Note: the PDK is modified. The flow below ran on IHP SG13G2 with a modified .lib file, in which the cells' delays, pin capacitances and power were randomly rescaled. The results are therefore not those of the original IHP SG13G2. The other PDK files (.lef, .gds, wire RC) are unchanged.

**config.mk**
```make
export PLATFORM = ihp-sg13g2
export DESIGN_NAME = axi_err_slv
export DESIGN_NICKNAME = d
export VERILOG_FILES = /design/src/rtl/axi_err_slv_pkg.sv /design/src/rtl/axi_err_slv.sv
export SDC_FILE = /design/constraint.sdc
export NUM_CORES = 1
export LEC_CHECK = 0
export ABC_AREA = 1
export BUFFER_PORTS_ARGS = -buffer_cell sg13g2_buf_2
export CAP_MARGIN = 0
export CELL_PAD_IN_SITES_DETAIL_PLACEMENT = 0
export CELL_PAD_IN_SITES_GLOBAL_PLACEMENT = 2
export CORE_ASPECT_RATIO = 2
export CORE_MARGIN = 20
export CORE_UTILIZATION = 16
export CTS_CLUSTER_DIAMETER = 50
export DETAILED_ROUTE_END_ITERATION = 10
export GPL_ROUTABILITY_DRIVEN = 0
export GPL_TIMING_DRIVEN = 1
export LIB_FILES = /design/modified/sg13g2_stdcell_typ_1p20V_25C.lib
export MAX_ROUTING_LAYER = Metal4
export PLACE_DENSITY_LB_ADDON = 0.1
export SLEW_MARGIN = 20
export SYNTH_ARGS = -nofsm -noshare
export SYNTH_HDL_FRONTEND = slang
export SYNTH_SLANG_ARGS = --single-unit
```
**constraint.sdc**
```tcl
create_clock -name clk_i -period 4.9 [get_ports clk_i]
set_input_delay 0.49 -clock clk_i [delete_from_list [all_inputs] [get_ports clk_i]]
set_output_delay 0.49 -clock clk_i [all_outputs]
set_load 0.1 [all_outputs]
```
**src/rtl/axi_err_slv_pkg.sv**
```systemverilog
// Default AXI channel and bundle types for the error slave.
package axi_err_slv_pkg;

  localparam int unsigned IdW   = 4;
  localparam int unsigned AddrW = 32;
  localparam int unsigned DataW = 64;
  localparam int unsigned StrbW = DataW / 8;
  localparam int unsigned LenW  = 8;

  typedef struct packed {
    logic [IdW-1:0]   id;
    logic [AddrW-1:0] addr;
    logic [LenW-1:0]  len;
    logic [2:0]       size;
    logic [1:0]       burst;
    logic [3:0]       cache;
    logic [2:0]       prot;
  } ax_chan_t;

  typedef struct packed {
    logic [DataW-1:0] data;
    logic [StrbW-1:0] strb;
    logic             last;
  } w_chan_t;

  typedef struct packed {
    logic [IdW-1:0] id;
    logic [1:0]     resp;
  } b_chan_t;

  typedef struct packed {
    logic [IdW-1:0]   id;
    logic [DataW-1:0] data;
    logic [1:0]       resp;
    logic             last;
  } r_chan_t;

  typedef struct packed {
    ax_chan_t aw;
    logic     aw_valid;
    w_chan_t  w;
    logic     w_valid;
    logic     b_ready;
    ax_chan_t ar;
    logic     ar_valid;
    logic     r_ready;
  } axi_req_t;

  typedef struct packed {
    logic    aw_ready;
    logic    ar_ready;
    logic    w_ready;
    logic    b_valid;
    b_chan_t b;
    logic    r_valid;
    r_chan_t r;
  } axi_resp_t;

endpackage

```
**src/rtl/axi_err_slv.sv**
```systemverilog
// Terminating AXI slave: sinks every write and read, answering each with a
// fixed error response. Write and read paths are independent FSMs.
module axi_err_slv #(
  parameter type         axi_req_t  = axi_err_slv_pkg::axi_req_t,
  parameter type         axi_resp_t = axi_err_slv_pkg::axi_resp_t,
  parameter logic [1:0]  RespCode   = 2'b11,
  parameter logic [63:0] RespData   = 64'hBADC_AB1E_DEAD_BEEF
) (
  input  logic      clk_i,
  input  logic      rst_i,
  input  axi_req_t  slv_req_i,
  output axi_resp_t slv_resp_o
);

  localparam int unsigned IdW   = $bits(slv_req_i.aw.id);
  localparam int unsigned DataW = $bits(slv_resp_o.r.data);
  localparam int unsigned LenW  = 8;

  localparam logic [1:0] WR_IDLE = 2'd0;
  localparam logic [1:0] WR_DATA = 2'd1;
  localparam logic [1:0] WR_RESP = 2'd2;

  localparam logic [0:0] RD_IDLE = 1'b0;
  localparam logic [0:0] RD_DATA = 1'b1;

  logic [1:0]      wr_state_q, wr_state_d;
  logic [IdW-1:0]  wid_q, wid_d;
  logic [0:0]      rd_state_q, rd_state_d;
  logic [IdW-1:0]  rid_q, rid_d;
  logic [LenW-1:0] len_q, len_d;
  logic [LenW-1:0] cnt_q, cnt_d;

  logic aw_ready_c, w_ready_c, b_valid_c;
  logic ar_ready_c, r_valid_c, r_last_c;

  // Address, data, strobe and attribute fields are deliberately discarded.
  logic unused_req;
  assign unused_req = ^slv_req_i;

  // Write path: accept AW, sink W beats up to last, then hold B until taken.
  always_comb begin
    wr_state_d = wr_state_q;
    wid_d      = wid_q;
    aw_ready_c = 1'b0;
    w_ready_c  = 1'b0;
    b_valid_c  = 1'b0;
    case (wr_state_q)
      WR_IDLE: begin
        aw_ready_c = 1'b1;
        if (slv_req_i.aw_valid) begin
          wid_d      = slv_req_i.aw.id;
          wr_state_d = WR_DATA;
        end
      end
      WR_DATA: begin
        w_ready_c = 1'b1;
        if (slv_req_i.w_valid && slv_req_i.w.last) begin
          wr_state_d = WR_RESP;
        end
      end
      WR_RESP: begin
        b_valid_c = 1'b1;
        if (slv_req_i.b_ready) begin
          wr_state_d = WR_IDLE;
        end
      end
      default: wr_state_d = WR_IDLE;
    endcase
  end

  always_ff @(posedge clk_i) begin
    if (rst_i) begin
      wr_state_q <= WR_IDLE;
      wid_q      <= '0;
    end else begin
      wr_state_q <= wr_state_d;
      wid_q      <= wid_d;
    end
  end

  // Read path: accept AR, then stream len+1 error beats; cnt_q stops at len_q.
  always_comb begin
    rd_state_d = rd_state_q;
    rid_d      = rid_q;
    len_d      = len_q;
    cnt_d      = cnt_q;
    ar_ready_c = 1'b0;
    r_valid_c  = 1'b0;
    r_last_c   = 1'b0;
    case (rd_state_q)
      RD_IDLE: begin
        ar_ready_c = 1'b1;
        if (slv_req_i.ar_valid) begin
          rid_d      = slv_req_i.ar.id;
          len_d      = LenW'(slv_req_i.ar.len);
          cnt_d      = '0;
          rd_state_d = RD_DATA;
        end
      end
      RD_DATA: begin
        r_valid_c = 1'b1;
        r_last_c  = (cnt_q == len_q);
        if (slv_req_i.r_ready) begin
          if (r_last_c) begin
            rd_state_d = RD_IDLE;
          end else begin
            cnt_d = cnt_q + LenW'(1);
          end
        end
      end
      default: rd_state_d = RD_IDLE;
    endcase
  end

  always_ff @(posedge clk_i) begin
    if (rst_i) begin
      rd_state_q <= RD_IDLE;
      rid_q      <= '0;
      len_q      <= '0;
      cnt_q      <= '0;
    end else begin
      rd_state_q <= rd_state_d;
      rid_q      <= rid_d;
      len_q      <= len_d;
      cnt_q      <= cnt_d;
    end
  end

  // Every output field is a decode of state or a register; unnamed fields stay 0.
  always_comb begin
    slv_resp_o          = '0;
    slv_resp_o.aw_ready = aw_ready_c;
    slv_resp_o.w_ready  = w_ready_c;
    slv_resp_o.b_valid  = b_valid_c;
    slv_resp_o.b.id     = wid_q;
    slv_resp_o.b.resp   = RespCode;
    slv_resp_o.ar_ready = ar_ready_c;
    slv_resp_o.r_valid  = r_valid_c;
    slv_resp_o.r.id     = rid_q;
    slv_resp_o.r.data   = DataW'(RespData);
    slv_resp_o.r.resp   = RespCode;
    slv_resp_o.r.last   = r_last_c;
  end

  a_b_stable: assert property (@(posedge clk_i) disable iff (rst_i)
    (slv_resp_o.b_valid && !slv_req_i.b_ready) |=> $stable(slv_resp_o.b));

  a_r_stable: assert property (@(posedge clk_i) disable iff (rst_i)
    (slv_resp_o.r_valid && !slv_req_i.r_ready) |=> $stable(slv_resp_o.r));

  a_cnt_bound: assert property (@(posedge clk_i) disable iff (rst_i)
    (rd_state_q == RD_DATA) |-> (cnt_q <= len_q));

  a_aw_w_excl: assert property (@(posedge clk_i)
    !(slv_resp_o.aw_ready && slv_resp_o.w_ready));

  a_reset_quiet: assert property (@(posedge clk_i)
    rst_i |=> (!slv_resp_o.b_valid && !slv_resp_o.r_valid));

endmodule

```
**ihp-sg13g2_excerpts/config.mk**
```make
# Some lines of ihp-sg13g2/config.mk
# A value set with ?= is a default, which the design's own settings replace.
export DONT_USE_CELLS += \
sg13g2_lgcp_1 \
sg13g2_sighold \
sg13g2_slgcp_1 \
sg13g2_dfrbp_2
export CORE_MARGIN ?= 17.5
export PLACE_DENSITY ?= 0.65
export MIN_ROUTING_LAYER    ?= Metal2
export MAX_ROUTING_LAYER    ?= Metal5
```
**ihp-sg13g2_excerpts/tech.lef**
```lef
# Some lines of ihp-sg13g2/lef/sg13g2_tech.lef
LAYER Metal2
  TYPE ROUTING ;
  DIRECTION VERTICAL ;
  PITCH 0.48 ;
  WIDTH 0.20 ;
END Metal2
LAYER Metal3
  TYPE ROUTING ;
  DIRECTION HORIZONTAL ;
  PITCH 0.42 ;
  WIDTH 0.20 ;
END Metal3
LAYER Metal4
  TYPE ROUTING ;
  DIRECTION VERTICAL ;
  PITCH 0.48 ;
  WIDTH 0.20 ;
END Metal4
LAYER Metal5
  TYPE ROUTING ;
  DIRECTION HORIZONTAL ;
  PITCH 0.42 ;
  WIDTH 0.20 ;
END Metal5
# Some lines of ihp-sg13g2/lef/sg13g2_stdcell.lef
SITE CoreSite
  CLASS CORE ;
  SIZE 0.48 BY 3.78 ;
END CoreSite
```
**ihp-sg13g2_excerpts/setRC.tcl**
```tcl
# Some lines of ihp-sg13g2/setRC.tcl
# kohm/um and pF/um, for estimates until the routed wires are extracted.
set_layer_rc -layer Metal2 -resistance 2.53519E-03 -capacitance 1.69121E-04
set_layer_rc -layer Metal3 -resistance 1.54329E-03 -capacitance 1.82832E-04
set_layer_rc -layer Metal4 -resistance 6.31424E-04 -capacitance 1.66454E-04
set_layer_rc -layer Metal5 -resistance 6.84051E-04 -capacitance 8.57431E-05
set_wire_rc -signal -resistance 2.07259E-03 -capacitance 1.73072E-04
set_wire_rc -clock -resistance 2.48603E-03 -capacitance 1.44812E-04
```
**ihp-sg13g2_excerpts/modified/cells.lib**
```liberty
/* modified .lib (not the original values) */
/* Excerpt of the modified library that the flow read. It holds, for a selection of cell families,
   the type with the most total area after synthesis of the first run. It also covers part of the
   worst setup path after layout of the first run. Delay tables are given for some arcs of that
   path, cut to the rows and columns near its slews and loads. Further tables are examples, with
   their first few index points only. Other cells, attributes and tables are omitted. */
/* /design/modified/sg13g2_stdcell_typ_1p20V_25C.lib (modified) */
library (sg13g2_stdcell_typ_1p20V_25C) {
  delay_model : table_lookup;
  capacitive_load_unit (1,pf);
  leakage_power_unit : "1pW";
  time_unit : "1ns";
  voltage_unit : "1V";
  nom_voltage : 1.2;
  power_lut_template (POWER_7x7ds1) {
    variable_1 : input_transition_time;
    variable_2 : total_output_net_capacitance;
  }
  lu_table_template (TIMING_DELAY_7x7ds1) {
    variable_1 : input_net_transition;
    variable_2 : total_output_net_capacitance;
  }
  power_lut_template (passive_POWER_7x1ds1) {
    variable_1 : input_transition_time;
  }
  cell (sg13g2_a21oi_1) {
    area : 9.072;
    cell_leakage_power : 95.0159;
    pin (Y) {
      direction : "output";
      function : "!((A1*A2)+B1)";
      max_capacitance : 0.3;
      timing () {
        related_pin : "A1";
        timing_sense : negative_unate;
        timing_type : combinational;
        cell_rise (TIMING_DELAY_7x7ds1) {
          index_1 ("0.0186, 0.0966, 0.174");
          index_2 ("0.001, 0.0234, 0.039");
          values ( \
            "0.0539467, 0.205508, 0.309046", \
            "0.083545, 0.242836, 0.346862", \
            "0.0997471, 0.27422, 0.379569" \
          );
        }
      }
    }
    pin (A1) {
      direction : "input";
      capacitance : 0.00295364;
      rise_capacitance : 0.0029262;
      fall_capacitance : 0.00298108;
    }
    pin (A2) {
      direction : "input";
      capacitance : 0.0029885;
      rise_capacitance : 0.0030339;
      fall_capacitance : 0.0029431;
    }
    pin (B1) {
      direction : "input";
      capacitance : 0.00282072;
      rise_capacitance : 0.00288982;
      fall_capacitance : 0.00275163;
    }
  }
  cell (sg13g2_and2_1) {
    area : 9.072;
    cell_leakage_power : 94.9509;
    pin (X) {
      direction : "output";
      function : "(A*B)";
      max_capacitance : 0.3;
      timing () {
        related_pin : "A";
        timing_sense : positive_unate;
        timing_type : combinational;
        cell_rise (TIMING_DELAY_7x7ds1) {
          index_1 ("0.0186, 0.0966");
          index_2 ("0.001, 0.0234");
          values ( \
            "0.079557, 0.162098", \
            "0.118185, 0.201894" \
          );
        }
      }
    }
    pin (A) {
      direction : "input";
      capacitance : 0.00345788;
      rise_capacitance : 0.00346034;
      fall_capacitance : 0.00345541;
    }
    pin (B) {
      direction : "input";
      capacitance : 0.00344912;
      rise_capacitance : 0.00352172;
      fall_capacitance : 0.00337653;
    }
  }
  cell (sg13g2_buf_1) {
    area : 7.2576;
    cell_leakage_power : 108.111;
    pin (X) {
      direction : "output";
      function : "A";
      max_capacitance : 0.3;
      timing () {
        related_pin : "A";
        timing_sense : positive_unate;
        timing_type : combinational;
        cell_rise (TIMING_DELAY_7x7ds1) {
          index_1 ("0.3294, 0.6408");
          index_2 ("0.0234, 0.039, 0.0648");
          values ( \
            "0.293921, 0.35697, 0.460806", \
            "0.361062, 0.42357, 0.527274" \
          );
        }
        cell_fall (TIMING_DELAY_7x7ds1) {
          index_1 ("0.0966, 0.174");
          index_2 ("0.039, 0.0648");
          values ( \
            "0.256773, 0.340061", \
            "0.287857, 0.371367" \
          );
        }
      }
      internal_power () {
        related_pin : "A";
        rise_power (POWER_7x7ds1) {
          index_1 ("0.0186, 0.0966, 0.174");
          index_2 ("0.001, 0.0234, 0.039");
          values ( \
            "0.00354294, 0.00379714, 0.00379061", \
            "0.00337469, 0.00358305, 0.00363066", \
            "0.00339824, 0.00355109, 0.00355644" \
          );
        }
      }
    }
    pin (A) {
      direction : "input";
      capacitance : 0.00301031;
      rise_capacitance : 0.00304933;
      fall_capacitance : 0.00297129;
    }
  }
  cell (sg13g2_dfrbpq_1) {
    area : 48.9888;
    cell_leakage_power : 331.835;
    pin (Q) {
      direction : "output";
      function : "IQ";
      max_capacitance : 0.3;
      timing () {
        related_pin : "CLK";
        timing_sense : non_unate;
        timing_type : rising_edge;
        cell_fall (TIMING_DELAY_7x7ds1) {
          index_1 ("0.0186, 0.0966");
          index_2 ("0.0234, 0.039");
          values ( \
            "0.399415, 0.465526", \
            "0.471489, 0.537862" \
          );
        }
      }
    }
    pin (CLK) {
      direction : "input";
      capacitance : 0.00310204;
      rise_capacitance : 0.00332567;
      fall_capacitance : 0.00284114;
      internal_power () {
        rise_power (passive_POWER_7x1ds1) {
          index_1 ("0.0186, 0.0966, 0.174");
          values ( \
            "0.00938978, 0.00906142, 0.00908386" \
          );
        }
      }
    }
    pin (D) {
      direction : "input";
      capacitance : 0.00158997;
      rise_capacitance : 0.00157867;
      fall_capacitance : 0.00160129;
    }
    pin (RESET_B) {
      direction : "input";
      capacitance : 0.00569706;
      rise_capacitance : 0.00570818;
      fall_capacitance : 0.00568779;
    }
    ff (IQ,IQN) {
      clear : "RESET_B'";
      clocked_on : "CLK";
      next_state : "D";
    }
  }
  cell (sg13g2_inv_1) {
    area : 5.4432;
    cell_leakage_power : 61.1131;
    pin (Y) {
      direction : "output";
      function : "!(A)";
      max_capacitance : 0.3;
      timing () {
        related_pin : "A";
        timing_sense : negative_unate;
        timing_type : combinational;
        cell_fall (TIMING_DELAY_7x7ds1) {
          index_1 ("0.0966, 0.174");
          index_2 ("0.001, 0.0234, 0.039");
          values ( \
            "0.0674631, 0.200345, 0.264319", \
            "0.0856916, 0.258221, 0.333492" \
          );
        }
      }
    }
    pin (A) {
      direction : "input";
      capacitance : 0.00369901;
      rise_capacitance : 0.00376577;
      fall_capacitance : 0.00363227;
    }
  }
  cell (sg13g2_nand2_2) {
    area : 10.8864;
    cell_leakage_power : 99.5689;
    pin (Y) {
      direction : "output";
      function : "!(A*B)";
      max_capacitance : 0.6;
      timing () {
        related_pin : "A";
        timing_sense : negative_unate;
        timing_type : combinational;
        cell_rise (TIMING_DELAY_7x7ds1) {
          index_1 ("0.0186, 0.0966, 0.174");
          index_2 ("0.001, 0.0468");
          values ( \
            "0.0370051, 0.156915", \
            "0.0705391, 0.234127", \
            "0.0867421, 0.294963" \
          );
        }
      }
    }
    pin (A) {
      direction : "input";
      capacitance : 0.00598303;
      rise_capacitance : 0.00608212;
      fall_capacitance : 0.00588396;
    }
    pin (B) {
      direction : "input";
      capacitance : 0.00611305;
      rise_capacitance : 0.00636897;
      fall_capacitance : 0.00585713;
    }
  }
  cell (sg13g2_nor2_1) {
    area : 7.2576;
    cell_leakage_power : 67.168;
    pin (Y) {
      direction : "output";
      function : "!(A+B)";
      max_capacitance : 0.3;
      timing () {
        related_pin : "A";
        timing_sense : negative_unate;
        timing_type : combinational;
        cell_rise (TIMING_DELAY_7x7ds1) {
          index_1 ("0.0966, 0.174, 0.3294");
          index_2 ("0.039, 0.0648");
          values ( \
            "0.420593, 0.633353", \
            "0.461069, 0.673968", \
            "0.538554, 0.756286" \
          );
        }
      }
      internal_power () {
        related_pin : "B";
        rise_power (POWER_7x7ds1) {
          index_1 ("0.0186, 0.0966, 0.174");
          index_2 ("0.001, 0.0234");
          values ( \
            "0.00122381, 0.00145271", \
            "0.0011781, 0.00131394", \
            "0.00126253, 0.00130182" \
          );
        }
      }
    }
    pin (A) {
      direction : "input";
      capacitance : 0.00322312;
      rise_capacitance : 0.00319291;
      fall_capacitance : 0.00325333;
    }
    pin (B) {
      direction : "input";
      capacitance : 0.0030942;
      rise_capacitance : 0.00317234;
      fall_capacitance : 0.00301606;
    }
  }
  cell (sg13g2_nor2_2) {
    area : 10.8864;
    pin (Y) {
      direction : "output";
      function : "!(A+B)";
      max_capacitance : 0.3;
      timing () {
        related_pin : "A";
        timing_sense : negative_unate;
        timing_type : combinational;
        cell_fall (TIMING_DELAY_7x7ds1) {
          index_1 ("0.174, 0.3294");
          index_2 ("0.0234, 0.039");
          values ( \
            "0.171297, 0.210329", \
            "0.229569, 0.281332" \
          );
        }
      }
    }
    pin (A) {
      direction : "input";
      capacitance : 0.00615152;
      rise_capacitance : 0.00610306;
      fall_capacitance : 0.00619998;
    }
    pin (B) {
      direction : "input";
      capacitance : 0.00594058;
      rise_capacitance : 0.00609619;
      fall_capacitance : 0.00578496;
    }
  }
  cell (sg13g2_tiehi) {
    area : 7.2576;
    cell_leakage_power : 59.2274;
    pin (L_HI) {
      direction : "output";
      function : "1";
    }
  }
  cell (sg13g2_xnor2_1) {
    area : 14.5152;
    cell_leakage_power : 134.389;
    pin (Y) {
      direction : "output";
      function : "!(A^B)";
      max_capacitance : 0.3;
      timing () {
        related_pin : "A";
        timing_sense : non_unate;
        timing_type : combinational;
        cell_rise (TIMING_DELAY_7x7ds1) {
          index_1 ("0.0186, 0.0966");
          index_2 ("0.001, 0.0234");
          values ( \
            "0.0859458, 0.294536", \
            "0.129462, 0.345361" \
          );
        }
      }
    }
    pin (A) {
      direction : "input";
      capacitance : 0.00545314;
      rise_capacitance : 0.00548533;
      fall_capacitance : 0.00542094;
    }
    pin (B) {
      direction : "input";
      capacitance : 0.00493566;
      rise_capacitance : 0.00495632;
      fall_capacitance : 0.004915;
    }
  }
}
```
Results with the modified .lib:
* After elaboration in Yosys (flattened, before gate mapping)
Cells that the tools add are included.
** Word-level totals
- Memories kept :: 0
- Register bits :: 27
- Input port bits :: 192
- Bits in read-only memories :: 0
- Logic and storage cells :: 41
- RAM bits :: 0
- Output and inout bits :: 82
- Bits in latches :: 0
** Cells by class
- Add/subtract/negate cells :: 1
- Reductions and logical operators :: 6
- Multiply operators :: 0
- Equal/unequal tests :: 9
- Bitwise operators :: 1
- Shift-type cells :: 0
- Div/mod/pow operators :: 0
- Muxes and demuxes :: 18
- Magnitude comparators :: 0
** Operators with widths (number)
- 8-bit 2-to-1 mux :: 3
- 8-bit case mux with 2 select lines :: 1
- 2-bit != test (second input constant) :: 6
- 1-bit 2-to-1 mux :: 9
- 8-bit by 1-bit adder with 8-bit output (second input constant) :: 1
- 8-bit == test :: 1
- 2-bit 2-to-1 mux :: 3
- 2-bit case mux with 3 select lines :: 1
- 3-bit AND reduction :: 2
- 2-bit AND reduction :: 2
- 2-bit by 1-bit == test with 1-bit output (second input constant) :: 1
- 2-bit == test (second input constant) :: 1
- 2-bit zero test :: 1
- 1-bit case mux with 2 select lines :: 1
- 1-bit logical AND :: 1
- 1-bit inverter :: 1

* Depth between registers and ports, before layout
Gate-level depths: netlist of the first run.
- Word-level depth :: 4
- Gate-level depth with buffers :: 9
- Mapped depth without buffers :: 8

* Worst setup path before layout of the first run
No wires, ideal clock.
- Path kind :: register to output
- Start :: register cnt_q[4]
- End :: output port slv_resp_o[0] (netlist name)
- Buffers on the path :: 1
- Setup slack :: 2.761 ns
- Arrival time :: 1.649 ns
- Cell stages (with the launch flop) :: 7
- Required time :: 4.410 ns
- Cell sequence :: dfrbpq_1 > xnor2_1 > nand2_1 > nor2_2 > and2_1 > and2_1 > buf_1
** Between the ends
- Word-level cells in the longest chain between the ends :: 2
** RTL lines
- from (decl) :: line axi_err_slv.sv:31 : logic [LenW-1:0] cnt_q, cnt_d;
- from (signal assigned) :: line axi_err_slv.sv:125 : cnt_q <= cnt_d;
- 8-bit == test :: line axi_err_slv.sv:102 : r_last_c = (cnt_q == len_q);
- 1-bit 2-to-1 mux :: line axi_err_slv.sv:90 : case (rd_state_q)
- to (decl) :: line axi_err_slv.sv:12 : output axi_resp_t slv_resp_o
Every way passes these cells.

* Worst setup path after layout of the first run
- Start :: register rd_state_q
- End :: register cnt_q[3]
** Between the ends
- Word-level cells in the longest chain between the ends :: 3
- Elaborated cells between the ends (all ways) :: 6
- Those cells by class :: 3 x eq/ne; 1 x mux; 1 x bitwise; 1 x reduce/logical
** RTL lines
- from (decl) :: line axi_err_slv.sv:28 : logic [0:0] rd_state_q, rd_state_d;
- from (signal assigned) :: line axi_err_slv.sv:122 : rd_state_q <= rd_state_d;
- 1-bit inverter (no line)
- 2-bit != test (no line)
- 3-bit AND reduction (no line)
Several ways; a longest one is shown, not always the timed one.
A chain may end at the register's enable or synchronous reset.

* Use of the excerpt's cells after synthesis of the first run
** Instances and area
- dfrbpq_1 :: number 27, area of all instances 1322.7 um2
- buf_1 :: number 78, area of all instances 566.1 um2
- nor2_1 :: number 43, area of all instances 312.1 um2
- a21oi_1 :: number 17, area of all instances 154.2 um2
- inv_1 :: number 26, area of all instances 141.5 um2
- xnor2_1 :: number 8, area of all instances 116.1 um2
- nand2_2 :: number 7, area of all instances 76.2 um2
- nor2_2 :: number 5, area of all instances 54.4 um2
- and2_1 :: number 3, area of all instances 27.2 um2
- tiehi :: number 1, area of all instances 7.3 um2
- types not in the excerpt (12) :: number 43, area of all instances 417.3 um2
- total :: number 258, area of all instances 3195.2 um2

* Worst setup path after layout of the first run, arc by arc
Loads are pin plus wire capacitance. Wire resistance can move a delay away from a plain table lookup.
** Launch
- Path kind :: register to register
- Launch clock arrival :: 0.2389 ns
** Arc by arc
- dfrbpq_1 :: arc CLK->Q, edges rise->fall, wire delay to the input 0.0000 ns, input transition 0.0486 ns, load capacitance 0.0271 pF, arc delay 0.4428 ns
- nor2_1 :: arc A->Y, edges fall->rise, wire delay to the input 0.0005 ns, input transition 0.1697 ns, load capacitance 0.0405 pF, arc delay 0.4708 ns
- buf_1 :: arc A->X, edges rise->rise, wire delay to the input 0.0013 ns, input transition 0.4924 ns, load capacitance 0.0500 pF, arc delay 0.4358 ns
- nor2_2 :: arc A->Y, edges rise->fall, wire delay to the input 0.0006 ns, input transition 0.3042 ns, load capacitance 0.0296 pF, arc delay 0.2395 ns
- buf_1 :: arc A->X, edges fall->fall, wire delay to the input 0.0005 ns, input transition 0.1618 ns, load capacitance 0.0566 pF, arc delay 0.3394 ns
- nor2b_2 :: arc A->Y, edges fall->rise, wire delay to the input 0.0004 ns, input transition 0.2603 ns, load capacitance 0.0048 pF, arc delay 0.1234 ns
- inv_1 :: arc A->Y, edges rise->fall, wire delay to the input 0.0000 ns, input transition 0.1053 ns, load capacitance 0.0037 pF, arc delay 0.0861 ns
- a21oi_1 :: arc A1->Y, edges fall->rise, wire delay to the input 0.0000 ns, input transition 0.0566 ns, load capacitance 0.0044 pF, arc delay 0.0922 ns
** End of the path
- Arrival time :: 2.4724 ns
- Required time :: 4.8762 ns
- Setup slack :: 2.4038 ns

Results with the modified .lib:
==> metrics.md, run 1 <==
| Metric | Value |
|---|---|
| Critical Path AT | 2470 ps |
| Clock Pin Slew Worst Setup and Hold Paths | 50 ps |
| Clock Latency Late Sink | 240 ps |
| Fillcell total | 1479 |
| Initial Utilization | 16.4% |
| Grt ovf | 0 |
| Skew final | 2.60 ps |
| Post-synth top area share | 41.4% |
| NumNets Final | 514 |
| Antenna viol nets, final | 0 |
| I/O pin total | 274 |
| Antenna violations before repair | 0 |
| Ys flop type | dfrbpq_1 |
| Req. time, crit path | 4880 ps |
| Core Region | 0.0195 mm2 |
| Power per cell area | 150 mW/mm2 |
| CTS H-tree depth | 2 |
| Worst min-delay path class | input pin to register |
| Leakage | 989 nW |
| Final setup fails | 0 |
| Setup TNS | 0 ps |
| Worst Max-Slew Pin Slew | 492 ps |
| CTS tree | done |
| Setup Buffers After CTS | 0 |
| Flops & latches, synth | 27 |
| Top sig layer | Metal3 |
| Period utilisation layout | 50.9% |
| YS warnings | 1 |
| WL Metal2 | 3940 um |
| Worst Path Max Fanout | 8 |
| Crit path time final | 2500 ps |
| Routed wl Metal4 | 0 um |
| Diode count | 0 |
| Hpwl dp | 6590 um |
| IR drop worst, VDD | 1.45 mV |
| Max-fanout violation count | 0 |
| Die area | 0.0336 mm2 |
| Crit path kind | register to register |
| RSZ-0062 raised after global routing | no |
| Largest area contributor in the netlist | dfrbpq_1 |
| Resized cells post-CTS | 0 |
| Clock tree buffer depth | 2 |
| First-pass GRT wire length | 11400 um |
| Wire per inst | 24.1 um |
| Netlist Area Pre-Place | 0.00320 mm2 |
| Crit path capture type | register |
| Worst slew margin | 80.4% |
| Die Span X | 140 um |
| Tap cells | 0 |
| Chip height | 240 um |
| Max Slew Vio Count | 0 |
| DRC | 0 |
| Tot Pwr | 567 uW |
| Largest net degree at the start of global routing | 9 |
| # hold bufs at CTS | 0 |
| Fmax | 401 MHz |
| Iter 0 DRT Violations | 43 |
| Clk root buf | buf_8 |
| Number of global-route vias before repair | 1596 |
| Register area share after synthesis | 41.4% |
| Via count | 1333 |
| Std cell rows | 52 |
| Top cells by area, synth | dfrbpq_1 (41%), buf_1 (18%), nor2_1 (9.8%) |
| Synth unique cells | 22 |
| Final hold vios | 0 |
| P&R area growth vs syn | 18.5% |
| First-pass DRT Iterations | 3 |
| Total CTS buffers | 5 |
| Number of vias per cell | 4.15 |
| Max Cap Viol | 0 |
| Sink Count | 27 |
| Total Routing Usage GR | 4.53% |
| Mean post-synth cell area | 12.4 um2 |
| Outcome | finished, final reports clean |
| Routed Metal3 length | 3790 um |
| Cells after synthesis | 258 |
| Share of layout cells above drive strength 1 | 18.4% |
| Drt total wl | 7730 um |
| Number of port buffers | 37 |
| Startpoint Class | register |
sequential cells by signal (all words and copies together) (netlist names):
signal      cells
wr_state_q      2
rid_q           4
len_q           8
rd_state_q      1
wid_q           4
cnt_q           8
worst paths after layout:
check | startpoint | end | slack [ps] | depth (start not counted)
worst max-delay path | rd_state_q | cnt_q[3] | 2400 | 7
worst min-delay path | slv_req_i[56] | rid_q[2] | 550 | 3
worst max register to register | rd_state_q | cnt_q[3] | 2400 | 7
worst min register to register | wid_q[2] | wid_q[2] | 600 | 2
worst max-delay path, stage by stage, from the launching register on:
cell and delay, ps:
dfrbpq_1 440, nor2_1 470, buf_1 440, nor2_2 240, buf_1 340, nor2b_2 120, inv_1 90, a21oi_1 90
placed cells by master (no fill, tap or decap), drive strengths merged:
master / count
dfrbpq: 27
xnor2: 8
inv: 26
tielo: 21
nand3b: 1
tiehi: 74
and2: 3
a221oi: 1
nor2: 48
nand2: 16
nor3: 22
a21oi: 18
buf: 49
nor2b: 4
nand4: 1
nand2b: 2
cells in the mapped netlist (2+ instances only):
cell type	n
buf_1	78
nor2_1	43
dfrbpq_1	27
inv_1	26
nor3_1	21
a21oi_1	17
nand2_1	9
xnor2_1	8
nand2_2	7
nor2_2	5
and2_1	3
nand2b_1	2
nor2b_1	2
nor2b_2	2
report_power, final:
group | switching, mW | internal (mW)
Combinational | 0.167 | 0.0141
Clock | 0.0633 | 0.0491
Sequential | 0.00616 | 0.266
routing by layer:
metal / vias to the layer above / GRT usage (%)
Metal1: 776 / -
Metal2: 557 / 7.87
Metal3: 0 / 5.44
Metal4: 0 / 0
Metal5: - / -
per-stage QoR:
step	cell area, um2	hold WS [ps]	instances	worst slack [ps]	util [%]
4_1_cts	3790	530	321	2240	19.4
3_5_place_dp	3660	577	315	2130	18.7
3_3_place_gp	3660	574	315	2110	18.7
5_1_grt	3790	527	321	2060	19.4
6_report	3790	548	321	2400	19.4
2_1_floorplan	3870	544	351	2760	-
area by class of cell:
class                           count  area, um2  share of cell area [%]
Timing Repair Buffer               43        379                    10.0
Sequential cell                    27       1320                    34.9
Tie cell                           95        689                    18.2
Clock buffer                        6        127                    3.35
Inverter                           26        142                    3.74
Multi-Input combinational cell    124       1130                    29.8
kinds of logic after synthesis:
group	count (synthesis)	synth area share [%]
buffers and inverters	105	22.9
AND/OR/NAND/NOR	97	25.9
flip-flops	27	41.4
AO/OA/AOI/OAI	19	5.74
XOR/XNOR	8	3.63
other	2	0.454
Power figures use the tool's default switching activity.
==> run 2, diff against run 1 <==
Settings changed: CORE_UTILIZATION 16 to 14.
Clock period 4.9 ns to 2.2 ns, I/O delays scaled along.
Results with the modified .lib:
==> metrics.md, run 2 (same netlist as run 1, synthesis figures left out) <==
| Metric | Value |
|---|---|
| RSZ-0062 raised after global routing | no |
| P&R area growth vs syn | 22.9% |
| Die area | 0.0372 mm2 |
| Antenna violations before repair | 0 |
| Largest net degree at the start of global routing | 9 |
| Max Slew Vio Count | 0 |
| Biggest regs | cnt_q (8), len_q (8) |
| Total Routing Usage GR | 4.29% |
| Diode count | 0 |
| Crit path capture type | primary output |
| Crit path cell chain | xnor2_1 -> nand2_1 -> nor2_2 -> and2_1 -> and2_1 -> buf_4 |
| Finished Cell Area | 0.00393 mm2 |
| DRC | 0 |
| Std cell rows | 55 |
| Worst Max-Slew Pin Slew | 320 ps |
| Final Core Density | 17.7% |
| Max Cap Viol | 0 |
| Initial Utilization | 14.4% |
| Clock tree buffer depth | 2 |
| Worst min-delay path class | input pin to register |
| Critical Path AT | 1760 ps |
| First-pass DRT Iterations | 4 |
| Iter 0 DRT Violations | 23 |
| Number of port buffers | 37 |
| CTS H-tree depth | 2 |
| Req. time, crit path | 1980 ps |
| Period utilisation layout | 89.8% |
| Sink Count | 27 |
| Max incr delay on CP | 430 ps |
| Crit path time final | 1980 ps |
| Grt ovf | 0 |
| Most frequent cells in the layout | tiehi (74), nor2_1 (43), buf_2 (38) |
| Hpwl dp | 7060 um |
| Final hold vios | 0 |
| Skew final | 1.92 ps |
| WL Metal2 | 4090 um |
| Antenna viol nets, final | 0 |
| Final setup fails | 0 |
| Tot Pwr | 1.28 mW |
| Share of layout cells above drive strength 1 | 19.7% |
| Max-fanout violation count | 0 |
| Chip height | 254 um |
| I/O pin total | 274 |
| Routed Metal3 length | 4010 um |
| Hold WS | 274 ps |
| Clk root buf | buf_8 |
| Fmax | 506 MHz |
| Setup TNS | 0 ps |
| Outcome | finished, final reports clean |
| Wire per inst | 24.4 um |
| IR drop worst, VDD | 1.51 mV |
| Die Span X | 147 um |
| Number of global-route vias before repair | 1604 |
| Via count | 1390 |
| CTS tree | done |
| NumNets Final | 528 |
| Routed wl Metal4 | 85 um |
| Leakage | 1150 nW |
| Slowest cell on crit path | dfrbpq_2 |
| Clock Pin Slew Worst Setup and Hold Paths | 50 ps |
| Number of vias per cell | 4.15 |
| Crit Reg-Reg Startpoint | cnt_q[3] |
| Drt total wl | 8180 um |
| Power per cell area | 325 mW/mm2 |
| Worst Min Path Start | slv_req_i[55] |
| Crit path kind | register to primary output |
| Reg2Reg Depth | 8 |
| First-pass GRT wire length | 12000 um |
| Top sig layer | Metal4 |
| Most common cell after layout, fill and taps aside | tiehi |
| Most frequent CP cell | and2_1 |
| # hold bufs at CTS | 0 |
| Total CTS buffers | 5 |
| Hold Path Depth | 3 |
| Instance area at placement | 0.00378 mm2 |
| Clock Latency Late Sink | 240 ps |
| Tap cells | 0 |
| Worst slew margin | 87.2% |
| Startpoint Class | register |
| Worst Path Max Fanout | 4 |
| Core Region | 0.0222 mm2 |
| Critical Path Start | cnt_q[1] |
[run 2: stage by stage]
step,instances,worst slack [ps]
2_1_floorplan,351,331
3_3_place_gp,328,72.7
3_5_place_dp,328,92.3
4_1_cts,334,5.44
5_1_grt,335,1.84
6_report,335,225
[run 2: report_power, final]
part / internal, mW / switching (mW) / total [mW]
sequential: 0.592 / 0.0136 / 0.606
clock: 0.109 / 0.147 / 0.258
combinational: 0.0366 / 0.376 / 0.412
[run 2: final cells by class]
type / instances / area (um2)
sequential: 27 / 1330
inverter: 26 / 142
tie: 95 / 689
timing repair buffer: 57 / 512
clock buffer: 6 / 127
fill: 1690 / 18200
multi-input combinational: 124 / 1130
[run 2: critical path, delay by kind of cell (launching register included)]
family                    cells  cell delay (ps)
buffers and inverters         1              250
xor gates and xnor gates      1              190
and+or+nand+nor               4              640
DFF                           1              430
[run 2: path summary, 6_finish.rpt]
| kind | to | slack, ps |
|---|---|---|
| worst min-delay path | rid_q[1] | 270 |
| worst min register to register | wid_q[3] | 600 |
| worst max register to register | cnt_q[6] | 240 |
| worst max-delay path | slv_resp_o[0] | 220 |
[run 2: repair_timing]
item	in CTS	in global routing
setup endpoints to repair	0	8
gates resized for setup	0	5
setup buffers	0	1
[run 2: metal layers]
layer | up-vias | GRT usage (%)
Metal2 | 572 | 7.57
Metal5 | - | -
Metal3 | 11 | 5.07
Metal1 | 807 | -
Metal4 | 0 | 0
==> run 3, diff against run 2 <==
Settings changed: PLACE_DENSITY set to 0.87, PLACE_DENSITY_LB_ADDON 0.1 to unset.
Results with the modified .lib:
==> metrics.md, run 3 (same netlist as run 1, synthesis figures left out) <==
| Metric | Value |
|---|---|
| Outcome | finished, final reports clean |
| CTS tree | done |
| FF/Latch Area | 0.00132 mm2 |
| Setup TNS | 0 ps |
| Most common cell after layout, fill and taps aside | tiehi |
| Die Span X | 147 um |
| Startpoint Class | register |
| Hpwl dp | 6410 um |
| Worst slew margin | 86.6% |
| Diode count | 0 |
| Period utilisation layout | 92.6% |
| Drt total wl | 7430 um |
| WL Metal2 | 2900 um |
| Clk root buf | buf_8 |
| Share of layout cells above drive strength 1 | 19.0% |
| Clock Latency Late Sink | 240 ps |
| Leakage | 1160 nW |
| CTS H-tree depth | 2 |
| First-pass GRT wire length | 11000 um |
| Crit path capture type | primary output |
| I/O pin total | 274 |
| Total CTS buffers | 5 |
| Grt ovf | 0 |
| Most frequent cells in the layout | tiehi (74), nor2_1 (43), buf_2 (39) |
| Max Cap Viol | 0 |
| Clock Pin Slew Worst Setup and Hold Paths | 50 ps |
| Antenna violations before repair | 0 |
| Sink Count | 27 |
| Crit path kind | register to primary output |
| Worst setup margin | 163 ps |
| RSZ-0062 raised after global routing | no |
| IR drop worst, VDD | 3.32 mV |
| Skew final | 5.03 ps |
| Total Routing Usage GR | 3.76% |
| Max-fanout violation count | 0 |
| DRC | 0 |
| Number of global-route vias before repair | 1612 |
| Clock tree buffer depth | 2 |
| Req. time, crit path | 1980 ps |
| Routed Metal3 length | 4470 um |
| Chip height | 254 um |
| Worst min-delay path class | input pin to register |
| Tap cells | 0 |
| Final setup fails | 0 |
| Fillcell total | 1662 |
| Antenna viol nets, final | 0 |
| First-pass DRT Iterations | 4 |
| Routed wl Metal4 | 64 um |
| Worst Max-Slew Pin Slew | 335 ps |
| Worst slack, placed | 173 ps |
| Iter 0 DRT Violations | 38 |
| Largest net degree at the start of global routing | 9 |
| Max Slew Vio Count | 0 |
| Final hold vios | 0 |
| Via count | 1433 |
| Multi-input logic area | 0.00113 mm2 |
| Worst Path Max Fanout | 4 |
| Critical Path AT | 1820 ps |
| Power per cell area | 327 mW/mm2 |
| Initial Utilization | 14.4% |
| Crit path time final | 2040 ps |
| # hold bufs at CTS | 0 |
| Number of vias per cell | 4.33 |
| NumNets Final | 524 |
| Wire per inst | 22.5 um |
| Biggest regs | cnt_q (8), len_q (8) |
| Core Region | 0.0222 mm2 |
| Std cell rows | 55 |
| P&R area growth vs syn | 21.4% |
| Fmax | 491 MHz |
| Number of port buffers | 37 |
| Die area | 0.0372 mm2 |
## run 3: cell count changes in the layout (fill, tap and decap cells not counted)
| cell | before | now |
|---|---|---|
| buf_1 | 17 | 13 |
| dfrbpq_1 | 24 | 26 |
| dfrbpq_2 | 3 | 1 |
| buf_2 | 38 | 39 |
| buf_8 | 6 | 5 |
| nand2_1 | 8 | 9 |
| nand2_2 | 8 | 7 |
## run 3: worst paths after layout
check                 from            end  slack [ps]  cells after the start
setup / recovery  cnt_q[1]  slv_resp_o[0]         160                      6
hold / removal       rst_i       cnt_q[5]         280                      2
setup reg to reg  cnt_q[1]       cnt_q[7]         190                      8
hold reg to reg   cnt_q[0]       cnt_q[0]         590                      1
## run 3: power by group
group	internal (mW)	total, mW	switching (mW)
registers	0.593	0.607	0.0143
clock network	0.109	0.248	0.138
logic	0.0345	0.411	0.377
total	0.737	1.27	0.529
## run 3: area by class of cell
| cell class | count | share of cell area (%) |
|---|---|---|
| Inverter | 26 | 3.65 |
| Sequential cell | 27 | 34.2 |
| Multi-Input combinational cell | 124 | 29.1 |
| Clock buffer | 6 | 3.28 |
| Timing Repair Buffer | 53 | 12.1 |
| Tie cell | 95 | 17.8 |
## run 3: metal layers
layer	part of all wire (%)	GRT usage (%)	vias to the layer above
Metal5	0	-	-
Metal4	0.86	0	0
Metal3	60	5.77	17
Metal2	39	4.91	622
Metal1	-	-	794
## run 3: worst max-delay path: stages (launching register included)
cell and delay (ps):
dfrbpq_1 470, xnor2_1 220, nand2_1 200, nor2_2 150
and2_1 160, and2_1 130, buf_4 250
## run 3: what timing repair did
item / in CTS / in global routing
setup buffers: 0 / 1
gates resized for setup: 0 / 3
setup endpoints to repair: 0 / 5
hold endpoints to repair: 0 / 0
## run 3: per-stage QoR
stage,cells,cell area [um2],utilization (%),total power [mW],hold WS (ps)
after global routing,331,3880,17.5,1.32,279
after floorplan,351,3870,-,0.990,327
after global placement,324,3730,16.9,1.02,530
final,331,3880,17.5,1.27,282
after CTS,330,3860,17.4,1.27,272
after detailed placement,324,3730,16.9,1.02,535
